## src/rtl/proc_pkg.sv

```systemverilog
// Shared types and constants for the memory stage: datapath widths, the
// memory-access FSM state encoding and the M->W pipeline bundle.
package proc_pkg;

    localparam int PKG_WIDTH  = 22;
    localparam int PKG_REG_AW = 4;

    typedef enum logic [0:0] {
        IDLE = 1'b0,
        WAIT = 1'b1
    } mem_state_t;

    typedef struct packed {
        logic                  pc_src;
        logic                  reg_write;
        logic                  mem_to_reg;
        logic                  bus_err;
        logic [PKG_WIDTH-1:0]  alu_result;
        logic [PKG_WIDTH-1:0]  read_data;
        logic [PKG_REG_AW-1:0] wa;
    } mw_bundle_t;

endpackage

```

## src/rtl/mem_wb_reg.sv

```systemverilog
// M->W pipeline register: captures the memory-stage bundle when the stage
// advances, and inserts a bubble (control cleared, data held) while stalled.
module mem_wb_reg
    import proc_pkg::*;
(
    input  logic       clk_i,
    input  logic       rst_i,
    input  logic       stall_i,
    input  mw_bundle_t d_i,
    output mw_bundle_t q_o
);

    mw_bundle_t q_q;
    mw_bundle_t q_d;

    // Next-state: capture on advance, bubble the control bits on stall.
    always_comb begin
        q_d = q_q;
        if (stall_i) begin
            q_d.pc_src     = 1'b0;
            q_d.reg_write  = 1'b0;
            q_d.mem_to_reg = 1'b0;
            q_d.bus_err    = 1'b0;
        end else begin
            q_d = d_i;
        end
    end

    // Pipeline register with asynchronous reset.
    always_ff @(posedge clk_i or posedge rst_i) begin
        if (rst_i) begin
            q_q <= '0;
        end else begin
            q_q <= q_d;
        end
    end

    assign q_o = q_q;

endmodule

```

## src/rtl/memory_stage_ctrl.sv

```systemverilog
// Memory stage: req/ack data-memory FSM with pipeline stall and M->W register.
// Optional access timeout with bus-error reporting is enabled by MEM_TIMEOUT_EN.
module memory_stage_ctrl
    import proc_pkg::*;
#(
    // Bundle widths follow proc_pkg; change the package constants, not these.
    parameter int WIDTH          = PKG_WIDTH,
    parameter int REG_AW         = PKG_REG_AW,
    parameter int TIMEOUT_CYCLES = 16
) (
    input  logic              clk,
    input  logic              rst,
    input  logic              pc_src_m,
    input  logic              reg_write_m,
    input  logic              mem_write_m,
    input  logic              mem_to_reg_m,
    input  logic [WIDTH-1:0]  alu_result_m,
    input  logic [WIDTH-1:0]  write_data_m,
    input  logic [REG_AW-1:0] wa_m,
    output logic              mem_req,
    output logic              mem_we,
    output logic [WIDTH-1:0]  mem_addr,
    output logic [WIDTH-1:0]  mem_wdata,
    input  logic [WIDTH-1:0]  mem_rdata,
    input  logic              mem_ack,
    output logic              stall_m,
    output logic              pc_src_w,
    output logic              reg_write_w,
    output logic              mem_to_reg_w,
    output logic [WIDTH-1:0]  alu_result_w,
    output logic [WIDTH-1:0]  read_data_w,
    output logic [REG_AW-1:0] wa_w,
    output logic              bus_err_w
);

    mem_state_t       state_q, state_d;
    logic             mem_req_q, mem_req_d;
    logic             mem_we_q, mem_we_d;
    logic [WIDTH-1:0] mem_addr_q, mem_addr_d;
    logic [WIDTH-1:0] mem_wdata_q, mem_wdata_d;
    logic             access_s;
    logic             done_s;
    logic             timeout_s;
    logic             stall_s;
    mw_bundle_t       wb_next_s;
    mw_bundle_t       wb_cur_s;

    assign access_s = mem_write_m | mem_to_reg_m;
    assign done_s   = (state_q == WAIT) & mem_ack;

`ifdef MEM_TIMEOUT_EN
    localparam int               CNT_W    = $clog2(TIMEOUT_CYCLES);
    localparam logic [CNT_W-1:0] CNT_LAST = CNT_W'(TIMEOUT_CYCLES - 1);

    logic [CNT_W-1:0] tmo_cnt_q, tmo_cnt_d;

    // An ack in the last allowed cycle wins over the timeout.
    assign timeout_s = (state_q == WAIT) & ~mem_ack & (tmo_cnt_q == CNT_LAST);

    // Timeout counter next-state: count unanswered WAIT cycles, clear otherwise.
    always_comb begin
        tmo_cnt_d = '0;
        if ((state_q == WAIT) && !mem_ack && !timeout_s) begin
            tmo_cnt_d = tmo_cnt_q + 1'b1;
        end else begin
            tmo_cnt_d = '0;
        end
    end

    // Timeout counter register.
    always_ff @(posedge clk or posedge rst) begin
        if (rst) begin
            tmo_cnt_q <= '0;
        end else begin
            tmo_cnt_q <= tmo_cnt_d;
        end
    end
`else
    assign timeout_s = 1'b0;
`endif

    // Reset releases the stall at once so the frozen front end is not held.
    assign stall_s = ~rst & (((state_q == IDLE) & access_s) |
                             ((state_q == WAIT) & ~mem_ack & ~timeout_s));
    assign stall_m = stall_s;

    // Access FSM next-state and memory-interface latching.
    always_comb begin
        state_d     = state_q;
        mem_req_d   = mem_req_q;
        mem_we_d    = mem_we_q;
        mem_addr_d  = mem_addr_q;
        mem_wdata_d = mem_wdata_q;
        case (state_q)
            IDLE: begin
                if (access_s) begin
                    mem_req_d   = 1'b1;
                    mem_we_d    = mem_write_m;
                    mem_addr_d  = alu_result_m;
                    mem_wdata_d = write_data_m;
                    state_d     = WAIT;
                end else begin
                    state_d = IDLE;
                end
            end
            WAIT: begin
                if (mem_ack || timeout_s) begin
                    mem_req_d = 1'b0;
                    state_d   = IDLE;
                end else begin
                    state_d = WAIT;
                end
            end
            default: begin
                mem_req_d = 1'b0;
                state_d   = IDLE;
            end
        endcase
    end

    // FSM and memory-interface registers.
    always_ff @(posedge clk or posedge rst) begin
        if (rst) begin
            state_q     <= IDLE;
            mem_req_q   <= 1'b0;
            mem_we_q    <= 1'b0;
            mem_addr_q  <= '0;
            mem_wdata_q <= '0;
        end else begin
            state_q     <= state_d;
            mem_req_q   <= mem_req_d;
            mem_we_q    <= mem_we_d;
            mem_addr_q  <= mem_addr_d;
            mem_wdata_q <= mem_wdata_d;
        end
    end

    // Bundle offered to writeback; load data only changes when an access ends.
    always_comb begin
        wb_next_s.pc_src     = pc_src_m;
        wb_next_s.reg_write  = reg_write_m;
        wb_next_s.mem_to_reg = mem_to_reg_m;
        wb_next_s.bus_err    = 1'b0;
        wb_next_s.alu_result = alu_result_m;
        wb_next_s.read_data  = wb_cur_s.read_data;
        wb_next_s.wa         = wa_m;
        if (timeout_s) begin
            wb_next_s.reg_write  = 1'b0;
            wb_next_s.mem_to_reg = 1'b0;
            wb_next_s.read_data  = '0;
            wb_next_s.bus_err    = 1'b1;
        end else if (done_s) begin
            wb_next_s.read_data = mem_we_q ? '0 : mem_rdata;
        end else begin
            wb_next_s.read_data = wb_cur_s.read_data;
        end
    end

    mem_wb_reg u_mem_wb_reg (
        .clk_i   (clk),
        .rst_i   (rst),
        .stall_i (stall_s),
        .d_i     (wb_next_s),
        .q_o     (wb_cur_s)
    );

    assign mem_req      = mem_req_q;
    assign mem_we       = mem_we_q;
    assign mem_addr     = mem_addr_q;
    assign mem_wdata    = mem_wdata_q;
    assign pc_src_w     = wb_cur_s.pc_src;
    assign reg_write_w  = wb_cur_s.reg_write;
    assign mem_to_reg_w = wb_cur_s.mem_to_reg;
    assign alu_result_w = wb_cur_s.alu_result;
    assign read_data_w  = wb_cur_s.read_data;
    assign wa_w         = wb_cur_s.wa;
    assign bus_err_w    = wb_cur_s.bus_err;

endmodule

```

## config.mk

```make
export PLATFORM = asap7
export DESIGN_NAME = memory_stage_ctrl
export DESIGN_NICKNAME = d
export VERILOG_FILES = /design/src/rtl/proc_pkg.sv /design/src/rtl/mem_wb_reg.sv /design/src/rtl/memory_stage_ctrl.sv
export SDC_FILE = /design/constraint.sdc
export NUM_CORES = 1
export LEC_CHECK = 0
export BUFFER_PORTS_ARGS = -buffer_cell BUFx2_ASAP7_75t_R
export CORE_ASPECT_RATIO = 1.1
export CORE_MARGIN = 1
export CORE_UTILIZATION = 55
export CORNER = BC
export CTS_CLUSTER_DIAMETER = 20
export DETAILED_ROUTE_END_ITERATION = 6
export PLACE_DENSITY = 0.95
export RECOVER_POWER = 25
export SYNTH_ARGS = -nofsm -noshare
export SYNTH_HDL_FRONTEND = slang
export SYNTH_SLANG_ARGS = --single-unit
export TNS_END_PERCENT = 20
```

## constraint.sdc

```tcl
# times in ps, capacitances in fF
create_clock -name clk -period 570 [get_ports clk]
set_clock_uncertainty 20 [all_clocks]
set_input_delay 57 -clock clk [delete_from_list [all_inputs] [get_ports clk]]
set_output_delay 57 -clock clk [all_outputs]
set_load 1 [all_outputs]
```

Word level (Yosys, flattened, before mapping)

Cells that the tools add are included.
W data, S select, Z words.

Bits in registers: 99
Input bits: 77
Output and inout port bits: 99
Word-level logic and storage cells: 35

Equal/unequal tests: 2
Mux-type cells: 8
Bitwise operators: 10
Reductions and logical operators: 3

Operator list:

| operator             | count |
|---|---|
| $mux W22             | 1 |
| $reduce_and A2 Y1    | 3 |
| $and A1 B1 Y1        | 4 |
| $mux W1              | 4 |
| $mux W4              | 1 |
| $ne A2 B2 Y1 const B | 2 |
| $not A1 Y1           | 4 |
| $pmux W1 S2          | 2 |
| $or A1 B1 Y1         | 2 |

Logic depth before layout (Yosys ltp)

Gate-level depths: netlist (run 1).

Word-level depth: 6
Gate-level depth with buffers: 6
Depth with buffers taken out: 4

By module

A second synthesis (run 1) with hierarchy kept.

Cell total of the unflattened synthesis: 475
Area, all modules: 68.234 um^2

Modules (own cells, without submodules):

| module            | instances | cells an instance | area an instance (um^2) | sequential area each (um^2) |
|---|---|---|---|---|
| memory_stage_ctrl | 1         | 257               | 35.079                  | 17.817 |
| mem_wb_reg        | 1         | 218               | 33.155                  | 19.712 |

Worst setup path before layout (run 1)

OpenSTA, ideal clock, no wires.

Path kind: register -> output
From: register state_q
To: output port stall_m
Data arrival time: 130.0 ps
Data required time: 493.0 ps
Slack: 363.0 ps
Stages on the path, launching flop included: 5
Path buffers: 1
Cells stage by stage: DFFASRHQNx1 INVx3 AO21x2 NOR2x1 BUFx4f

Word-level cells in the longest chain between the ends: 4
Elaborated cells between the ends (all ways): 5
Those cells by class: 5 x bitwise

Ends and longest elaborated chain:

| item                        | RTL line                 | source |
|---|---|---|
| from (decl)                 | memory_stage_ctrl.sv:36  | `mem_state_t state_q, state_d;` |
| from (signal assigned)      | memory_stage_ctrl.sv:130 | `state_q <= state_d;` |
| $not A1 Y1 (no source line) | --                       |  |
| $and A1 B1 Y1               | memory_stage_ctrl.sv:83  | `assign stall_s = ~rst & (((state_q == IDLE) & access_s) \|` |
| $or A1 B1 Y1 (*)            | memory_stage_ctrl.sv:83  |  |
| $and A1 B1 Y1 (*)           | memory_stage_ctrl.sv:83  |  |
| to (decl)                   | memory_stage_ctrl.sv:26  | `output logic stall_m,` |

Mark *: on every way between the ends. The rest lies on a longest branch, timed or not.

Worst setup path after layout (run 1)

Ends and elaborated chain as after synthesis.

==> results of run 1 <==
==> final cells by class <==
cell class	count	area, um2
clock buffers	14	1.97
tie cells	99	4.33
well taps	80	2.33
fillers	490	24.8
multi-input cells	197	18.5
clock inverters	2	0.160
repair buffers	212	15.5
inverters	99	4.36
flip-flops and latches	98	37.1
==> sequential cells by signal (all words and copies together), names as in the netlist <==
signal,cells
u_mem_wb_reg.q_o,51
mem_addr,22
mem_wdata,22
mem_req,1
mem_we,1
state_q,1
==> cell usage after synthesis <==
master       number  area (um2)
INVx3             1      0.0729
BUFx4f            1       0.117
TIEHIx1           1      0.0437
AO21x2            1       0.102
BUFx3             4       0.350
DFFASRHQNx1      98        37.1
AND2x2            2       0.175
NAND2x1          46        4.02
TIELOx1           1      0.0437
OAI21x1           2       0.233
AO21x1           48        4.20
INVx1            98        4.29
AOI21x1           1       0.117
BUFx6f            2       0.292
AND3x1           22        1.92
BUFx2            18        1.31
OA21x2           73        7.45
NOR3x1            1       0.160
NOR2x1            1      0.0875
==> worst reg2reg max path: cells and delay by family (launching register included) <==
kind | cells | stage delay, ps
DFF | 1 | 58
and+or+nand+nor | 2 | 170
buffers and inverters | 1 | 13
AOI/OAI and AO/OA | 1 | 43
==> layout by cell type (no fill, tap or decap) <==
master | Yosys | layout
INVx1 | 98 | 98
BUFx12 | 0 | 3
AO21x1 | 48 | 48
TIELOx1 | 1 | 1
NOR2x1 | 1 | 1
BUFx4 | 0 | 9
TIEHIx1 | 1 | 98
INVx4 | 0 | 1
AOI21x1 | 1 | 1
NAND2x1 | 46 | 46
OA21x2 | 73 | 73
OAI21x1 | 2 | 2
NOR3x1 | 1 | 1
BUFx8 | 0 | 2
AND2x2 | 2 | 2
AND3x1 | 22 | 22
INVx3 | 1 | 2
DFFASRHQNx1 | 98 | 98
BUFx2 | 18 | 211
BUFx6f | 2 | 1
AO21x2 | 1 | 1
==> power by group <==
group,total (uW),leakage (uW),switching [uW],internal (uW)
sequential,385,0.0115,50.4,335
combinational,331,0.0244,155,176
clock,174,0.00179,83.4,90.9
==> layer usage <==
metal | track usage | share of wire | up-vias
M7 | 0 | 0 | -
M6 | 0 | 0 | 0
M5 | 0.0558 | 0.074 | 2
M4 | 0.0373 | 0.13 | 126
M3 | 0.219 | 0.50 | 446
M2 | 0.227 | 0.29 | 2565
M1 | - | - | 1779
==> worst min path at each step <==
stage                          endpoint  slack [ps]  cells past startpoint
after floorplan                 mem_req          18                      1
after global placement          mem_req          20                      1
after detailed placement        mem_req          20                      1
after CTS                 mem_wdata[15]        0.04                      2
after global routing       mem_addr[11]       0.005                      2
final                       mem_addr[6]           2                      2
==> logic make-up (layout without fill, tap and decap cells) <==
group	Yosys count	after routing	share of synthesized area
compound gates	125	125	0.195
buf+inv	124	327	0.103
other cells	2	99	0.00141
simple gates	72	72	0.103
flops	98	98	0.598
==> through the flow <==
step / power (uW) / util / cells / setup WS (ps) / cell area, um2
after floorplan: 601 / - / 518 / 313 / 66.4
after CTS: 884 / 0.752 / 769 / 170 / 82.0
final: 891 / 0.773 / 801 / 158 / 84.3
after global placement: 705 / 0.730 / 749 / 223 / 79.6
after global routing: 920 / 0.773 / 801 / 147 / 84.3
after detailed placement: 713 / 0.730 / 749 / 216 / 79.6
==> results.toml, run 1 <==
[setup_path]
worstSetupEndpoint = "stall_m"
arrival_ps = 335
cp-start-kind = "register"
cpPeakStageDelay_ps = 98
reg2reg_to = "u_mem_wb_reg.q_o[27]"
cp_num_buf_inv = 2
slowest_stage = "NOR2x1"
r2r_cells = 4
cpLargestDelayFamily = "simple AND/OR/NAND/NOR gates"
crit_path_start = "state_q"
cp_data_required_time_ps = 493
reg2reg_slack_ps = 261
crit_chain = "INVx3 > NOR3x1 > NOR2x1 > BUFx2"
cp_max_fo = 29
crit_type = "register to primary output"
reg2reg_from = "state_q"
path_depth = 4
endpoint_kind = "primary output"

[route]
firstDrtPassIters = 3
drt_iter0_drc = 97
drt.antenna.violating_nets = 0
remaining_drc_errors = 0
via_per_inst = 6.14
wl_per_cell_um = 1.83
m4WireLength_um = 187
num_vias = 4918
wirelength_mm = 1.46
route.m3.wl_um = 738
drt-m2-wl_um = 430

[layout]
final_nets = 793
syn_to_final_growth_pct = 35.7
drive_above_1_share = 0.423
num_antenna_cells = 0

[status]
outcome = "complete, no violations"

[yosys]
ys_warn_count = 1
synth-seq-area-share = 0.598
syn-cell-area_um2 = 62.1
synthCells = 421
syn_area_per_cell_um2 = 0.148
netlist-cell-type-count = 19
ys_seq_elements = 98

[placed_design]
hpwl_mm = 1.07
place.gp.congestion = 0.542
portBuffers = 174

[job]
maxCapViolCount = 0

[floorplanning]
fp.dieW_um = 12.1
core_um2 = 109
die_h_um = 13.1
dieArea_um2 = 160
rows = 40
io_pins = 176
start_util = 0.570

[pwr]
p_leak_uw = 0.0377
ir_worst_vdd_mv = 5.50
power.density_mw_per_mm2 = 10600

[clock_network]
path_clk_slew_ps = 21
cts-root-buf = "BUFx4"
hold_buffers = 4
clock-sinks = 98
cts.repair.resized = 0
cts_tree = "built"
htree_levels = 3
clkLatencyLatePin_ps = 48
numCtsBuffers = 9
cts_buffer_depth = 2
postCtsSetupBuffers = 0

[timing]
post-route-period-util = 0.723
hold_violations = 0
setup_viol = 0
max_clock_freq_mhz = 2430
holdWs_ps = 2.25
rsz0062_at_grt = "false"
slew_violations = 0
slew_headroom = 0.143
post-route-min-period_ps = 412
tightest_slew_ps = 274
fin_tns_setup_ps = 0

[global_routing]
grt_pass1_vias = 4617
grt_pass1_wl_mm = 2.26
grt-ovfl-total = 0
grt_max_degree = 84
grtUsageTotal = 0.109

[hold_path]
hold_path_startpoint = "alu_result_m[6]"
hp-class = "input port to register"
(Power assumes the default switching activity.)
==> inputs of run 2 (changes only) <==
--- a/config.mk
+++ b/config.mk
@@ -8,11 +8,11 @@
 export BUFFER_PORTS_ARGS = -buffer_cell BUFx2_ASAP7_75t_R
 export CORE_ASPECT_RATIO = 1.1
 export CORE_MARGIN = 1
-export CORE_UTILIZATION = 55
+export CORE_UTILIZATION = 51
 export CORNER = BC
 export CTS_CLUSTER_DIAMETER = 20
 export DETAILED_ROUTE_END_ITERATION = 6
-export PLACE_DENSITY = 0.95
+export PLACE_DENSITY = 0.93
 export RECOVER_POWER = 25
 export SYNTH_ARGS = -nofsm -noshare
 export SYNTH_HDL_FRONTEND = slang
==> constraint.sdc (replaced) <==
# times in ps, capacitances in fF
create_clock -name clk -period 390 [get_ports clk]
set_clock_uncertainty 20 [all_clocks]
set_input_delay 39 -clock clk [delete_from_list [all_inputs] [get_ports clk]]
set_output_delay 39 -clock clk [all_outputs]
set_load 1 [all_outputs]
==> results.toml, run 2 (synthesis results as in run 1) <==
[status]
outcome = "finished with violations"
violations = "capacitance limit, slew limit"

[timing]
hold_violations = 0
rsz0062_at_grt = "false"
max_clock_freq_mhz = 2920
tightest_slew_ps = 417
slew_headroom = -0.304
post-route-min-period_ps = 342
setup_slack_ps = 47.5
fin_tns_setup_ps = 0
post-route-period-util = 0.878
slew_violations = 143
setup_viol = 0

[layout]
syn_to_final_growth_pct = 46.2
final_cell_mix = "300 x BUFx2, 98 x INVx1, 98 x DFFASRHQNx1, 98 x TIEHIx1, 73 x OA21x2"
drive_above_1_share = 0.486
num_antenna_cells = 0
largest_reg_flops = 51
final_common_cell = "BUFx2"
final_nets = 883

[hold_path]
hp-class = "input port to register"

[setup_path]
crit_type = "register to register"
reg2reg_from = "state_q"
reg2reg_to = "mem_wdata[1]"
arrival_ps = 356
cpLargestDelayFamily = "buffers and inverters"
r2r_cells = 4
slowest_stage = "BUFx2"
crit_path_start = "state_q"
cp_num_buf_inv = 1
cpPeakStageDelay_ps = 72
cp_max_fo = 92
endpoint_kind = "register"
crit_chain = "OAI21x1 > BUFx2 > NAND2x1 > OA21x2"
worstSetupEndpoint = "mem_wdata[1]"
cp-start-kind = "register"
path_depth = 4
reg2reg_slack_ps = 48
cp_data_required_time_ps = 403

[placed_design]
hpwl_mm = 1.04
place.gp.congestion = 0.563
portBuffers = 174
place_ws_ps = 145

[floorplanning]
rows = 42
io_pins = 176
die_h_um = 13.6
start_util = 0.523
core_um2 = 119
dieArea_um2 = 170
fp.dieW_um = 12.5

[route]
drt.antenna.violating_nets = 0
drt-m2-wl_um = 443
remaining_drc_errors = 0
route.m3.wl_um = 831
m4WireLength_um = 188
num_vias = 5202
drt_iter0_drc = 119
dr.max_layer_used = "M5"
wirelength_mm = 1.56
wl_per_cell_um = 1.75
firstDrtPassIters = 4
via_per_inst = 5.83

[clock_network]
numCtsBuffers = 9
cts-root-buf = "BUFx4"
clkLatencyLatePin_ps = 48
cts_tree = "built"
postCtsSetupBuffers = 0
clock-sinks = 98
htree_levels = 3
path_clk_slew_ps = 20
cts_buffer_depth = 2

[global_routing]
grt_max_degree = 93
grtUsageTotal = 0.114
grt_pass1_wl_mm = 2.45
grt_pass1_vias = 5183
grt-ovfl-total = 0

[pwr]
p_leak_uw = 0.0415
ir_worst_vdd_mv = 7.47
power.density_mw_per_mm2 = 14700
finalPower_uw = 1330

[job]
maxCapViolCount = 1
[run 2: worst min path at each step]
| stage | depth (start not counted) | end | from |
|---|---|---|---|
| after detailed placement | 1 | mem_req | mem_req |
| after CTS | 3 | mem_we | mem_write_m |
| final | 4 | u_mem_wb_reg.q_o[25] | mem_rdata[21] |
| after global placement | 1 | mem_req | mem_req |
| after floorplan | 1 | state_q | mem_ack |
| after global routing | 4 | state_q | mem_ack |
[run 2: layout make-up]
type,instances,area (um2)
flip-flops and latches,98,37.1
clock buffers,14,2.03
fillers,485,28.0
well taps,84,2.45
tie cells,99,4.33
multi-input cells,197,18.5
inverters,99,4.36
repair buffers,302,22.0
[run 2: repair_timing]
item / in CTS / in global routing
hold buffers: 123 / 1
endpoints found under the hold margin: 97 / 1
resized for setup: 0 / 0
[run 2: worst min-delay path: stages]
cell,delay [ps]
BUFx2,10
BUFx2,12
AND3x1,10
AO21x1,12
[run 2: power by group]
part	internal, uW	switching (uW)
registers	490	74.4
clock network	136	115
logic	283	233
[run 2: metrics by stage]
step	hold WS, ps	cells	area (um2)	utilization
6_report	2.14	893	90.8	0.765
5_1_grt	0.806	893	90.8	0.765
4_1_cts	0.145	892	90.9	0.765
3_5_place_dp	20.5	755	79.9	0.673
3_3_place_gp	20.0	755	79.9	0.673
2_1_floorplan	14.7	518	66.4	-
[run 2: metal layers]
metal  track usage  vias up
M1               -     1957
M2           0.223     2711
M3           0.256      416
M4          0.0349      118
M5          0.0443        0
M6               0        0
M7               0        -
